--- src/rtl/riscv_v_logic_wb_stage.sv ---
// riscv_v_logic_wb_stage: folds vector logical reductions and buffers ALU results for the VRF write port.
// Optional same-cycle bypass when empty: define RISCV_V_LOGIC_WB_BYPASS_EN.
module riscv_v_logic_wb_stage #(
   parameter int DATA_W = 128,
   parameter int DEPTH  = 2,
   parameter int ADDR_W = 5
) (
   input  logic                     clk,
   input  logic                     rst_n,
   input  logic                     in_valid,
   output logic                     in_ready,
   input  logic [DATA_W-1:0]        in_data,
   input  logic [ADDR_W-1:0]        in_addr,
   input  logic [DATA_W/8-1:0]      in_byte_en,
   input  logic                     in_is_reduct,
   input  logic                     in_is_and,
   input  logic                     in_last,
   output logic                     wb_valid,
   input  logic                     wb_ready,
   output logic [DATA_W-1:0]        wb_data,
   output logic [ADDR_W-1:0]        wb_addr,
   output logic [DATA_W/8-1:0]      wb_byte_en,
   output logic [$clog2(DEPTH):0]   occupancy,
   output logic                     busy
);
   localparam int PW = $clog2(DEPTH);
   localparam int CW = PW + 1;
   localparam int BW = DATA_W / 8;
   typedef enum logic {IDLE, ACCUM} state_t;
   state_t state_q, state_d;
   logic [DATA_W-1:0] acc_q, acc_d, fold, enq_data, last_data;
   logic [ADDR_W-1:0] last_addr;
   logic [BW-1:0]     last_be;
   logic [DATA_W-1:0] mem_data [DEPTH];
   logic [ADDR_W-1:0] mem_addr [DEPTH];
   logic [BW-1:0]     mem_be   [DEPTH];
   logic [PW-1:0]     wr_ptr, rd_ptr;
   logic [CW-1:0]     count;
   logic              fire, enq, push, deq, byp, empty;
   always_comb begin
      empty    = (count == '0);
      in_ready = (count != CW'(DEPTH));
      busy     = ~empty | (state_q == ACCUM);
      fire     = in_valid & in_ready;
      fold     = in_is_and ? (acc_q & in_data) : (acc_q | in_data);
      enq      = fire & (~in_is_reduct | in_last);
      enq_data = (in_is_reduct && state_q == ACCUM) ? fold : in_data;
      state_d  = state_q;
      acc_d    = acc_q;
      if (fire && in_is_reduct) begin
         state_d = in_last ? IDLE : ACCUM;
         acc_d   = in_last ? acc_q : (state_q == ACCUM ? fold : in_data);
      end
`ifdef RISCV_V_LOGIC_WB_BYPASS_EN
      // An empty FIFO lets a ready result go straight to the VRF without taking a slot.
      byp        = empty & enq & wb_ready;
      wb_valid   = ~empty | byp;
      wb_data    = ~empty ? mem_data[rd_ptr] : (byp ? enq_data   : last_data);
      wb_addr    = ~empty ? mem_addr[rd_ptr] : (byp ? in_addr    : last_addr);
      wb_byte_en = ~empty ? mem_be[rd_ptr]   : (byp ? in_byte_en : last_be);
`else
      byp        = 1'b0;
      wb_valid   = ~empty;
      wb_data    = ~empty ? mem_data[rd_ptr] : last_data;
      wb_addr    = ~empty ? mem_addr[rd_ptr] : last_addr;
      wb_byte_en = ~empty ? mem_be[rd_ptr]   : last_be;
`endif
      push      = enq & ~byp;
      deq       = ~empty & wb_ready;
      occupancy = count;
   end
   always_ff @(posedge clk or negedge rst_n) begin
      if (!rst_n) begin
         state_q   <= IDLE;
         acc_q     <= '0;
         wr_ptr    <= '0;
         rd_ptr    <= '0;
         count     <= '0;
         last_data <= '0;
         last_addr <= '0;
         last_be   <= '0;
      end else begin
         state_q <= state_d;
         acc_q   <= acc_d;
         count   <= count + CW'(push) - CW'(deq);
         if (push) wr_ptr <= wr_ptr + 1'b1;
         if (deq) rd_ptr <= rd_ptr + 1'b1;
         // Keep the last written payload visible on wb_* once the FIFO drains.
         if (deq) begin
            last_data <= mem_data[rd_ptr];
            last_addr <= mem_addr[rd_ptr];
            last_be   <= mem_be[rd_ptr];
         end else if (byp) begin
            last_data <= enq_data;
            last_addr <= in_addr;
            last_be   <= in_byte_en;
         end
      end
   end
   always_ff @(posedge clk) begin
      if (push) begin
         mem_data[wr_ptr] <= enq_data;
         mem_addr[wr_ptr] <= in_addr;
         mem_be[wr_ptr]   <= in_byte_en;
      end
   end
endmodule

--- config.mk ---
export PLATFORM = asap7
export DESIGN_NAME = riscv_v_logic_wb_stage
export DESIGN_NICKNAME = d
export VERILOG_FILES = /design/src/rtl/riscv_v_logic_wb_stage.sv
export SDC_FILE = /design/constraint.sdc
export NUM_CORES = 1
export LEC_CHECK = 0
export BUFFER_PORTS_ARGS = -buffer_cell BUFx2_ASAP7_75t_R
export CORE_MARGIN = 1
export CORE_UTILIZATION = 30
export CORNER = TC
export CTS_CLUSTER_DIAMETER = 5
export DETAILED_ROUTE_END_ITERATION = 8
export SYNTH_ARGS = -nofsm -noshare
export SYNTH_HDL_FRONTEND = slang
export SYNTH_SLANG_ARGS = --single-unit
--- constraint.sdc ---
# times in ps, capacitances in fF
create_clock -name clk -period 360 [get_ports clk]
set_clock_uncertainty 5 [all_clocks]
set_input_delay 72 -clock clk [delete_from_list [all_inputs] [get_ports clk]]
set_output_delay 72 -clock clk [all_outputs]
set_load 1 [all_outputs]
## Word level (Yosys, flattened, before mapping)

Memories as Yosys holds them, arrays and structs flattened.
Cells that the tools add are included.

- Flip-flop bits (word level): 282
- Bits in latches: 0
- Memory bits (writable): 298
- ROM bits: 0
- Bits of input ports: 156
- Word-level logic and storage cells: 42
- Memories kept: 3

Memories:

| memory | depth | width | rd ports | clocked after Yosys merged registers in | wr ports | line | source |
|---|---|---|---|---|---|---|---|
| mem_data | 2 | 128 | 1 | 0 | 1 | 34 | `logic [DATA_W-1:0] mem_data [DEPTH];` |
| mem_be | 2 | 16 | 1 | 0 | 1 | 36 | `logic [BW-1:0] mem_be [DEPTH];` |
| mem_addr | 2 | 5 | 1 | 0 | 1 | 35 | `logic [ADDR_W-1:0] mem_addr [DEPTH];` |

- Add/sub/neg operators: 4
- $mul: 0
- Div/mod/pow operators: 0
- Order comparisons: 0
- Eq/ne operators: 1
- Shift operators: 0
- Multiplexer cells: 12
- Bitwise operators: 10
- Reduce and logical (&&, ||, !) cells: 4

Operators with widths:

| cell | number |
|---|---|
| 2-to-1 mux 128 bit | 5 |
| AND 128 bit | 1 |
| bitwise OR 128 bit | 1 |
| 2-to-1 mux 16 bit | 2 |
| 2-to-1 mux 5 bit | 2 |
| AND 1 bit | 3 |
| 2-to-1 mux 1 bit | 3 |
| NOT 1 bit | 3 |
| adder 1 bit (second input constant) | 2 |
| adder 2 x 1 -> 2 bit | 1 |
| logical AND 1 bit | 2 |
| logical NOT 2 bit | 1 |
| inequality test 2 bit (second input constant) | 1 |
| bitwise OR 1 bit | 2 |
| AND reduction 2 bit | 1 |
| subtractor 2 x 1 -> 2 bit | 1 |

## Logic depth before layout (Yosys ltp)

Gate-level depths: netlist (run 1).

- Depth in word-level cells: 5
- Mapped depth: 8

## Least setup slack after synthesis (run 1)

OpenSTA, ideal clock, no wires.

- Kind: reg-to-output
- From: reg count[0] (netlist: occupancy[0])
- To: out wb_addr[0]
- Arrival time: 233.6 ps
- Required time: 283.0 ps
- Slack: 49.4 ps
- Cell stages (with the launch flop): 6
- Cell sequence: DFFASRHQNx1 NAND2x1 BUFx2 BUFx2 NOR2x1 AO21x1

- Cells in the longest elaborated chain, start to end: 2

RTL lines:

| what | line | source |
|---|---|---|
| from (decl) | 38 | `logic [CW-1:0] count;` |
| from (signal assigned) | 85 | `count <= count + CW'(push) - CW'(deq);` |
| logical NOT 2 bit | 41 | `empty = (count == '0);` |
| 2-to-1 mux 5 bit | 65 | `wb_addr = ~empty ? mem_addr[rd_ptr] : last_addr;` |
| to (decl) | 21 | `output logic [ADDR_W-1:0] wb_addr,` |

No other way between the ends.

## Final worst setup path (run 1)

- From: reg rd_ptr
- To: out wb_data[16]

- Cells in the longest elaborated chain, start to end: 2

RTL lines:

| what | line | source |
|---|---|---|
| from (decl) | 37 | `logic [PW-1:0] wr_ptr, rd_ptr;` |
| from (signal assigned) | 87 | `if (deq) rd_ptr <= rd_ptr + 1'b1;` |
| memory (2 x 128 bit) | -- |  |
| 2-to-1 mux 128 bit | 64 | `wb_data = ~empty ? mem_data[rd_ptr] : last_data;` |
| to (decl) | 20 | `output logic [DATA_W-1:0] wb_data,` |

No other way between the ends.

==> impl_metrics.json, run 1 <==
{
  "outcome": "finished, violations left",
  "violations": "negative setup slack",
  "nets": 4415,
  "yosysMostFrequentCell": "AO21x1",
  "fmax_mhz": 2270,
  "cts_tree": "done",
  "fp.dieW_um": 40.6,
  "crit_start": "rd_ptr$_DFFE_PN0P_",
  "clock_tree.htree_level_count": 3,
  "worstReg2RegEnd": "mem_be[0][4]$_DFFE_PP_",
  "finalSetupTns_ps": -10880,
  "arrival_ps": 364,
  "rsz0062_at_grt": "yes",
  "port_buffers": 309,
  "r2r_slack_ps": 6,
  "synth_common_cells": "AO21x1 (470), AOI21x1 (380), NOR2x1 (320)",
  "die_height_um": 40.6,
  "clock_sinks": 580,
  "num_vias": 34975,
  "maxSlewViolCount": 0,
  "relSlewSlack": 0.0930,
  "yosys_most_used_dff": "DFFHQNx1",
  "r2r_cells": 9,
  "ios": 310,
  "pwr_density_cell_nw_per_um2": 23600,
  "min_period_over_period": 1.22,
  "grt_pass1_vias": 31240,
  "grt_pass1_wl_mm": 18.1,
  "synth_area_leaders": "DFFASRHQNx1 (24%), DFFHQNx1 (19%), AOI21x1 (9.9%)",
  "final_core_util": 0.389,
  "post-route-min-period_ps": 441,
  "worst_pin_slew_ps": 290,
  "avgSynthCellArea_um2": 0.136,
  "instances_no_fill": 4708,
  "ys_async_sr_fraction": 0.486,
  "ys_seq_area_frac": 0.434,
  "root_buffer": "BUFx8",
  "vias_per_cell": 7.43,
  "synth_top_area_share": 0.239,
  "irDropWorstVdd_mv": 9.95,
  "setup_ws_ps": -81.0,
  "worstReg2RegStart": "occupancy[0]$_DFF_PN0_",
  "clk_latency_ps": 117,
  "crit_required_ps": 283,
  "grt_usage": 0.0868,
  "grt_max_degree": 129,
  "syn2layout_area_growth_pct": 28.6,
  "die_area_um2": 1650,
  "drt-total-wl_mm": 12.2,
  "crit_end": "wb_data[16]",
  "std_cell_rows": 142,
  "first_iter_violations": 801,
  "hp-class": "in -> reg",
  "wl_per_cell_um": 2.60,
  "core_um2": 1480,
  "syn_area_um2": 447,
  "globalRoute.totalOverflow": 0,
  "start_util": 0.302,
  "cts.clk_slew.worst_paths_ps": 11,
  "drive_gt1_frac": 0.291,
  "dp_cells": 4141,
  "drc": 0,
  "antenna_cells": 0,
  "startpoint_type": "register",
  "path_class": "reg -> out",
  "crit_path_end_kind": "primary output",
  "cts_buffers": 107,
  "finalSetupViolCount": 151,
  "synth_cell_types": 29,
  "post-synth-top-area-cell": "DFFASRHQNx1",
  "dpl.hpwl_mm": 8.28,
  "gp_congestion": 0.551,
  "leakagePower_nw": 467,
  "max_cap_viol_count": 0,
  "critPathMaxFanout": 46,
  "ant_nets": 0,
  "ys_seq_elements": 580,
  "clockBufferDepth": 3,
  "hold_violations": 0,
  "netlist_instances": 3294,
  "ys.warnings.count": 1,
  "dr.pass1.iters": 4
}
## metrics by stage
stage | cell area [µm²] | setup WS, ps | total power [mW] | hold slack, ps
3_5_place_dp | 489 | 34.5 | 9.20 | 48.1
3_3_place_gp | 489 | 33.9 | 9.16 | 47.4
5_1_grt | 575 | -102 | 14.1 | 2.18
6_report | 575 | -81.0 | 13.6 | 12.6
2_1_floorplan | 459 | 49.4 | 7.92 | 45.8
4_1_cts | 569 | -87.5 | 13.4 | 0.0125
## layout make-up
class                   count  area (µm²)
multi-input cells        2163         220
flip-flops and latches    580         194
inverters                 287        12.7
tie cells                 282        12.3
repair buffers            838        75.5
well taps                 356        10.4
fillers                  6941         903
clock buffers             152        42.6
clock inverters            50        8.09
## sequential cells by signal (all words and copies together), names as in the netlist
signal	count
occupancy	2
mem_be	32
wr_ptr	1
last_data	128
last_addr	5
last_be	16
state_q	1
mem_addr	10
rd_ptr	1
acc_q	128
mem_data	256
## cells by family after synthesis
family	after synthesis	share of synthesized area
simple gates	898	0.176
flops	580	0.434
compound gates	1261	0.310
other cells	1	0.0000978
buf+inv	550	0.0790
xor+xnor	4	0.00144
## worst min-delay path by stage
| stage | endpoint | start | slack (ps) | cells after the start |
|---|---|---|---|---|
| final | mem_be[0][14]$_DFFE_PP_ | in_byte_en[14] | 13 | 4 |
| after global routing | mem_be[0][14]$_DFFE_PP_ | in_byte_en[14] | 2 | 4 |
| after CTS | mem_be[1][3]$_DFFE_PP_ | in_byte_en[3] | 0.01 | 4 |
| after detailed placement | mem_data[1][35]$_DFFE_PP_ | mem_data[1][35]$_DFFE_PP_ | 48 | 1 |
| after global placement | mem_data[1][31]$_DFFE_PP_ | mem_data[1][31]$_DFFE_PP_ | 47 | 1 |
| after floorplan | acc_q[0]$_DFFE_PN0P_ | rst_n | 46 | 0 |
## what timing repair did
item                                   in CTS  in global routing
endpoints found under the hold margin     464                  2
resized for setup                         101                 87
cloned                                     14                  7
pin swaps                                   2                  3
setup buffers                               3                 21
setup endpoints to repair                 151                156
hold buffers                              321                  2
## critical path, stage by stage, from the launching register on
cell	delay (ps)
DFFASRHQNx1	67
BUFx6f	31
BUFx16f	33
NAND2x1	25
OA21x2	29
AO21x1	20
BUFx2	20
## routing by layer
layer / track usage / part of all wire / vias up / wire [µm]
M2: 0.205 / 0.39 / 19537 / 4820
M5: 0.0272 / 0.044 / 2 / 545
M7: 0 / 0 / - / 0
M4: 0.0274 / 0.099 / 411 / 1220
M1: - / - / 12981 / -
M3: 0.166 / 0.46 / 2044 / 5670
M6: 0 / 0 / 0 / 0
## report_power, final
group / internal (mW) / leakage (nW) / switching (mW)
Sequential: 3.38 / 120 / 0.776
Combinational: 2.90 / 273 / 2.71
Clock: 2.58 / 74.0 / 1.22
Total: 8.87 / 467 / 4.71
## cells in the final DEF (no fill, tap or decap), types with 6 or more instances in the layout
cell type | netlist | final
AND3x1 | 254 | 254
AND2x2 | 29 | 29
AO221x1 | 126 | 126
OAI22x1 | 126 | 126
TIEHIx1 | 1 | 282
BUFx16f | 0 | 103
AO21x1 | 470 | 469
BUFx4f | 5 | 15
NOR2x1 | 320 | 299
BUFx10 | 0 | 16
INVx3 | 0 | 17
AOI21x1 | 380 | 380
BUFx12f | 4 | 29
OR3x1 | 6 | 6
BUFx2 | 188 | 587
NAND2x2 | 2 | 8
BUFx8 | 0 | 14
DFFHQNx1 | 298 | 298
NOR2x2 | 0 | 21
INVx6 | 0 | 10
DFFASRHQNx1 | 282 | 282
BUFx24 | 0 | 11
INVx5 | 0 | 11
NAND2x1 | 282 | 276
OA21x2 | 154 | 154
INVx1 | 285 | 284
BUFx6f | 27 | 59
BUFx3 | 39 | 151
Power figures use the tool's default switching activity.
==> run 2: changes to the inputs <==
==> constraint.sdc (replaced) <==
# times in ps, capacitances in fF
create_clock -name clk -period 570 [get_ports clk]
set_clock_uncertainty 5 [all_clocks]
set_input_delay 114 -clock clk [delete_from_list [all_inputs] [get_ports clk]]
set_output_delay 114 -clock clk [all_outputs]
set_load 1 [all_outputs]
==> impl_metrics.json, run 2 (same netlist as run 1, synthesis figures left out) <==
{
  "gp_congestion": 0.544,
  "rsz0062_at_grt": "no",
  "finalSetupTns_ps": 0,
  "die_height_um": 40.6,
  "total_power_mw": 8.16,
  "cts_tree": "done",
  "ctsHoldBuffers": 0,
  "finalSetupViolCount": 0,
  "ant_nets": 0,
  "violations": "max-slew violations",
  "wl_m4_mm": 1.14,
  "wl_m3_mm": 5.06,
  "std_cell_rows": 142,
  "min_period_over_period": 0.951,
  "critPathSlowestCell": "DFFASRHQNx1",
  "drive_gt1_frac": 0.202,
  "syn2layout_area_growth_pct": 19.0,
  "irDropWorstVdd_mv": 5.38,
  "wl_per_cell_um": 2.72,
  "vias_per_cell": 7.62,
  "path_class": "reg -> out",
  "dpl.hpwl_mm": 7.67,
  "grt_usage": 0.0829,
  "drt-total-wl_mm": 11.6,
  "grt_max_degree": 99,
  "worst_pin_slew_ps": 345,
  "clockBufferDepth": 3,
  "largest_reg_flops": 256,
  "port_buffers": 309,
  "clock_sinks": 580,
  "final_common_cell": "AO21x1",
  "max_stage_delay_ps": 75,
  "die_area_um2": 1650,
  "dr.pass1.iters": 6,
  "final_cell_mix": "AO21x1 (470), AOI21x1 (380), NOR2x1 (320)",
  "r2r_slack_ps": 133,
  "m2_length_mm": 4.60,
  "maxSlewViolCount": 15,
  "r2r_cells": 5,
  "worstReg2RegEnd": "mem_data[0][8]$_DFFE_PP_",
  "top_register": "mem_data",
  "worstReg2RegStart": "state_q$_DFFE_PN0P_",
  "antenna_cells": 0,
  "postCtsSetupBuffers": 0,
  "hp-class": "in -> async",
  "top_regs": "mem_data: 256 flops, acc_q: 128 flops, last_data: 128 flops",
  "grt_pass1_wl_mm": 17.1,
  "arrival_ps": 423,
  "first_iter_violations": 743,
  "ios": 310,
  "cts_resized": 0,
  "clock_tree.htree_level_count": 3,
  "nets": 3966,
  "num_vias": 32442,
  "pwr_density_cell_nw_per_um2": 15300,
  "outcome": "finished, violations left",
  "start_util": 0.302,
  "fmax_mhz": 1840,
  "core_um2": 1480,
  "fp.dieW_um": 40.6,
  "root_buffer": "BUFx8",
  "crit_chain": "BUFx3 > BUFx10 > NAND2x1 > OA21x2 > AO21x1 > BUFx2",
  "cts.clk_slew.worst_paths_ps": 10,
  "crit_required_ps": 451,
  "crit_path_end_kind": "primary output",
  "grt_pass1_vias": 29136,
  "critPathMaxFanout": 89,
  "globalRoute.totalOverflow": 0,
  "max_cap_viol_count": 0,
  "relSlewSlack": -0.0796,
  "drc": 0,
  "leakagePower_nw": 413,
  "hold_violations": 0,
  "startpoint_type": "register",
  "cts_buffers": 107,
  "clk_latency_ps": 114,
  "post-route-min-period_ps": 542
}
-- run 2: how the worst max path moves through the flow --
stage / startpoint / to / slack, ps / cells past startpoint
CTS: occupancy[0]$_DFF_PN0_ / wb_byte_en[11] / 11 / 6
global placement: in_is_and / mem_data[0][57]$_DFFE_PP_ / 134 / 8
detailed placement: in_is_and / mem_data[1][54]$_DFFE_PP_ / 120 / 8
finish: rd_ptr$_DFFE_PN0P_ / wb_data[90] / 28 / 6
global route: rd_ptr$_DFFE_PN0P_ / wb_data[11] / 4 / 5
floorplan: occupancy[0]$_DFF_PN0_ / wb_addr[0] / 217 / 5
-- run 2: final cells by class --
type | count | area [µm²]
fillers | 6969 | 946
tie cells | 282 | 12.3
well taps | 356 | 10.4
multi-input cells | 2163 | 218
inverters | 287 | 12.6
flip-flops and latches | 580 | 194
repair buffers | 389 | 32.1
clock buffers | 150 | 44.5
clock inverters | 53 | 8.27
-- run 2: per-stage QoR --
stage | area (µm²) | util | hold slack (ps) | worst slack [ps] | instances
after floorplan | 459 | - | 46.5 | 217 | 3575
after global placement | 479 | 0.324 | 47.5 | 134 | 4052
after detailed placement | 479 | 0.324 | 48.1 | 120 | 4052
after CTS | 532 | 0.360 | 2.67 | 10.9 | 4255
after global routing | 532 | 0.360 | 1.39 | 4.27 | 4260
final | 532 | 0.360 | 5.16 | 27.9 | 4260
-- run 2: critical path, delay by kind of cell, from the launching register on --
kind	cells	cell delay [ps]
flip-flops	1	75
buffers and inverters	3	95
AO/OA/AOI/OAI	2	57
AND/OR/NAND/NOR	1	37
-- run 2: metal layers --
metal	GRT usage	vias to the layer above	part of all wire
M4	0.0307	359	0.099
M2	0.192	18302	0.40
M7	0	-	0
M5	0.0380	4	0.066
M1	-	12084	-
M3	0.150	1693	0.44
M6	0	0	0
-- run 2: power by group --
group | internal, mW | leakage (nW) | switching, mW
sequential | 2.14 | 120 | 0.484
clock | 1.72 | 77.5 | 0.773
combinational | 1.47 | 216 | 1.58
total | 5.32 | 413 | 2.84
==> run 3: changes to the inputs <==
--- a/config.mk
+++ b/config.mk
@@ -5,6 +5,7 @@
 export SDC_FILE = /design/constraint.sdc
 export NUM_CORES = 1
 export LEC_CHECK = 0
+export ABC_AREA = 1
 export BUFFER_PORTS_ARGS = -buffer_cell BUFx2_ASAP7_75t_R
 export CORE_MARGIN = 1
 export CORE_UTILIZATION = 30
==> impl_metrics.json, run 3 <==
{
  "outcome": "finished, violations left",
  "violations": "max-slew violations",
  "clock_power_share": 0.275,
  "maxSlewViolCount": 13,
  "gr-usage-m4": 0.0318,
  "combPwrFrac": 0.444,
  "synth_area_leaders": "DFFASRHQNx1 (23%), DFFHQNx1 (19%), AO21x1 (13%)",
  "grt_usage": 0.0820,
  "relSlewSlack": -0.0103,
  "finalSetupTns_ps": 0,
  "num_vias": 32863,
  "post-route-min-period_ps": 559,
  "nets": 4112,
  "ios": 310,
  "ys_async_sr_fraction": 0.486,
  "fmax_mhz": 1790,
  "max_stage_delay_ps": 76,
  "top_register": "mem_data",
  "arrival_ps": 440,
  "leakagePower_nw": 416,
  "clock_sinks": 580,
  "instances_no_fill": 4412,
  "cts_buffers": 107,
  "synth_common_cells": "AO21x1 (704), NOR2x1 (430), OAI21x1 (386)",
  "core_um2": 1520,
  "p_seq_frac": 0.280,
  "yosysMostFrequentCell": "AO21x1",
  "die_height_um": 41.2,
  "hp-class": "in -> reg",
  "total_power_mw": 8.99,
  "ys_seq_area_frac": 0.420,
  "clock_tree.htree_level_count": 3,
  "min_period_over_period": 0.981,
  "drc": 0,
  "cts.clk_slew.worst_paths_ps": 12,
  "ys.warnings.count": 1,
  "finalSetupViolCount": 0,
  "final_common_cell": "AO21x1",
  "use_m3": 0.159,
  "crit_path_end_kind": "primary output",
  "syn2layout_area_growth_pct": 19.5,
  "crit_required_ps": 451,
  "cts_tree": "done",
  "post-synth-top-area-cell": "DFFASRHQNx1",
  "critPathMaxFanout": 74,
  "rsz0062_at_grt": "yes",
  "clockBufferDepth": 3,
  "ys_seq_elements": 580,
  "drt-total-wl_mm": 11.8,
  "cp_common_cell": "AO21x1",
  "start_util": 0.303,
  "vias_per_cell": 7.45,
  "die_area_um2": 1700,
  "yosys_most_used_dff": "DFFHQNx1",
  "p_sw_mw": 3.24,
  "max_cap_viol_count": 0,
  "p_int_mw": 5.75,
  "ant_nets": 0,
  "final_cell_mix": "AO21x1 (704), NOR2x1 (430), OAI21x1 (386)",
  "synth_top_area_share": 0.232,
  "grt.busiest_layer": "M2",
  "irDropWorstVdd_mv": 4.92,
  "first_iter_violations": 686,
  "root_buffer": "BUFx8",
  "gr-usage-m2": 0.190,
  "top_regs": "mem_data: 256 flops, acc_q: 128 flops, last_data: 128 flops",
  "grt_pass1_wl_mm": 17.6,
  "netlist_instances": 3456,
  "critPathSlowestCell": "DFFASRHQNx1",
  "fp.dieW_um": 41.2,
  "synth_cell_types": 24,
  "dp_cells": 4198,
  "pwr_density_cell_nw_per_um2": 16300,
  "startpoint_type": "register",
  "grt_max_degree": 150,
  "grt_pass1_vias": 29750,
  "avgSynthCellArea_um2": 0.133,
  "hold_violations": 0,
  "port_buffers": 309,
  "globalRoute.totalOverflow": 0,
  "drive_gt1_frac": 0.267,
  "clk_latency_ps": 118,
  "syn_area_um2": 461,
  "antenna_cells": 0,
  "path_class": "reg -> out",
  "dpl.hpwl_mm": 7.74,
  "largest_reg_flops": 256,
  "std_cell_rows": 144,
  "crit_chain": "BUFx3 > BUFx16f > AND2x2 > AO21x1 > NOR2x1 > AO21x1 > BUFx2",
  "wl_per_cell_um": 2.67,
  "worst_pin_slew_ps": 323,
  "swShare": 0.361,
  "dr.pass1.iters": 4,
  "gp_congestion": 0.545
}
## run 3: changes by cell type in the layout (fill, tap and decap cells not counted), moves of 126 or more
cell and delta:
AND3x1 -253, AO21x1 +234, AO221x1 -126, AOI21x1 -249
MAJx2 +128, NAND2x1 -236, OAI21x1 +386
## run 3: worst paths after layout
| kind | cells past startpoint | from | endpoint | slack [ps] |
|---|---|---|---|---|
| hold reg to reg | 1 | acc_q[108]$_DFFE_PN0P_ | acc_q[108]$_DFFE_PN0P_ | 52 |
| hold / removal | 3 | in_data[121] | acc_q[121]$_DFFE_PN0P_ | 14 |
| min in group asynchronous | 2 | rst_n | acc_q[34]$_DFFE_PN0P_ | 16 |
| setup reg to reg | 7 | occupancy[0]$_DFF_PN0_ | mem_data[1][41]$_DFFE_PP_ | 148 |
| max in group asynchronous | 3 | rst_n | last_data[110]$_DFFE_PN0P_ | 412 |
| setup / recovery | 7 | rd_ptr$_DFFE_PN0P_ | wb_data[95] | 11 |
## run 3: routing by layer
layer / part of all wire / wire [µm]
M2: 0.40 / 4690
M3: 0.47 / 5600
M4: 0.095 / 1130
M5: 0.033 / 385
M6: 0 / 0
M7: 0 / 0
## run 3: cell families after synthesis
logic type,Yosys count,share of synthesized area
compound gates,1519,0.342
xor+xnor,4,0.00139
fa+ha+maj,128,0.0364
buf+inv,593,0.0795
flops,580,0.420
other cells,1,0.0000948
simple gates,631,0.120
## run 3: repair_timing
item / 4_1_cts / 5_1_grt
pin swaps: 0 / 17
endpoints found under the hold margin: 24 / 0
endpoints found under the setup margin: 75 / 86
resized for setup: 2 / 29
setup buffers: 1 / 5
hold buffers: 1 / 0
cloned: 0 / 2
## run 3: cell type report
| type | instances | area, µm² |
|---|---|---|
| clock inverters | 51 | 8.63 |
| flip-flops and latches | 580 | 194 |
| inverters | 288 | 12.9 |
| multi-input cells | 2282 | 232 |
| tie cells | 282 | 12.3 |
| clock buffers | 153 | 44.2 |
| fillers | 7083 | 971 |
| well taps | 361 | 10.5 |
| repair buffers | 415 | 36.3 |
## run 3: stage by stage
| step | hold WS [ps] | utilization | cell area [µm²] | setup WS (ps) |
|---|---|---|---|---|
| 4_1_cts | 0.828 | 0.360 | 548 | 4.62 |
| 6_report | 14.3 | 0.362 | 551 | 10.9 |
| 2_1_floorplan | 50.8 | - | 474 | 218 |
| 5_1_grt | 2.81 | 0.362 | 551 | -10.3 |
| 3_5_place_dp | 52.2 | 0.325 | 495 | 113 |
| 3_3_place_gp | 51.8 | 0.325 | 495 | 120 |
## run 3: critical path: cells and delay by family (launching register included)
kind | cells | cell delay [ps]
compound gates | 2 | 52
buf+inv | 3 | 81
flops | 1 | 76
simple gates | 2 | 65
## run 3: power groups by stage
stage / Sequential, mW / Clock (mW) / Combinational [mW]
final: 2.52 / 2.47 / 3.99
after global routing: 2.55 / 2.55 / 4.23
after CTS: 2.52 / 2.50 / 3.97
after detailed placement: 2.55 / 0 / 3.95
after global placement: 2.54 / 0 / 3.93
after floorplan: 2.50 / 0 / 3.23
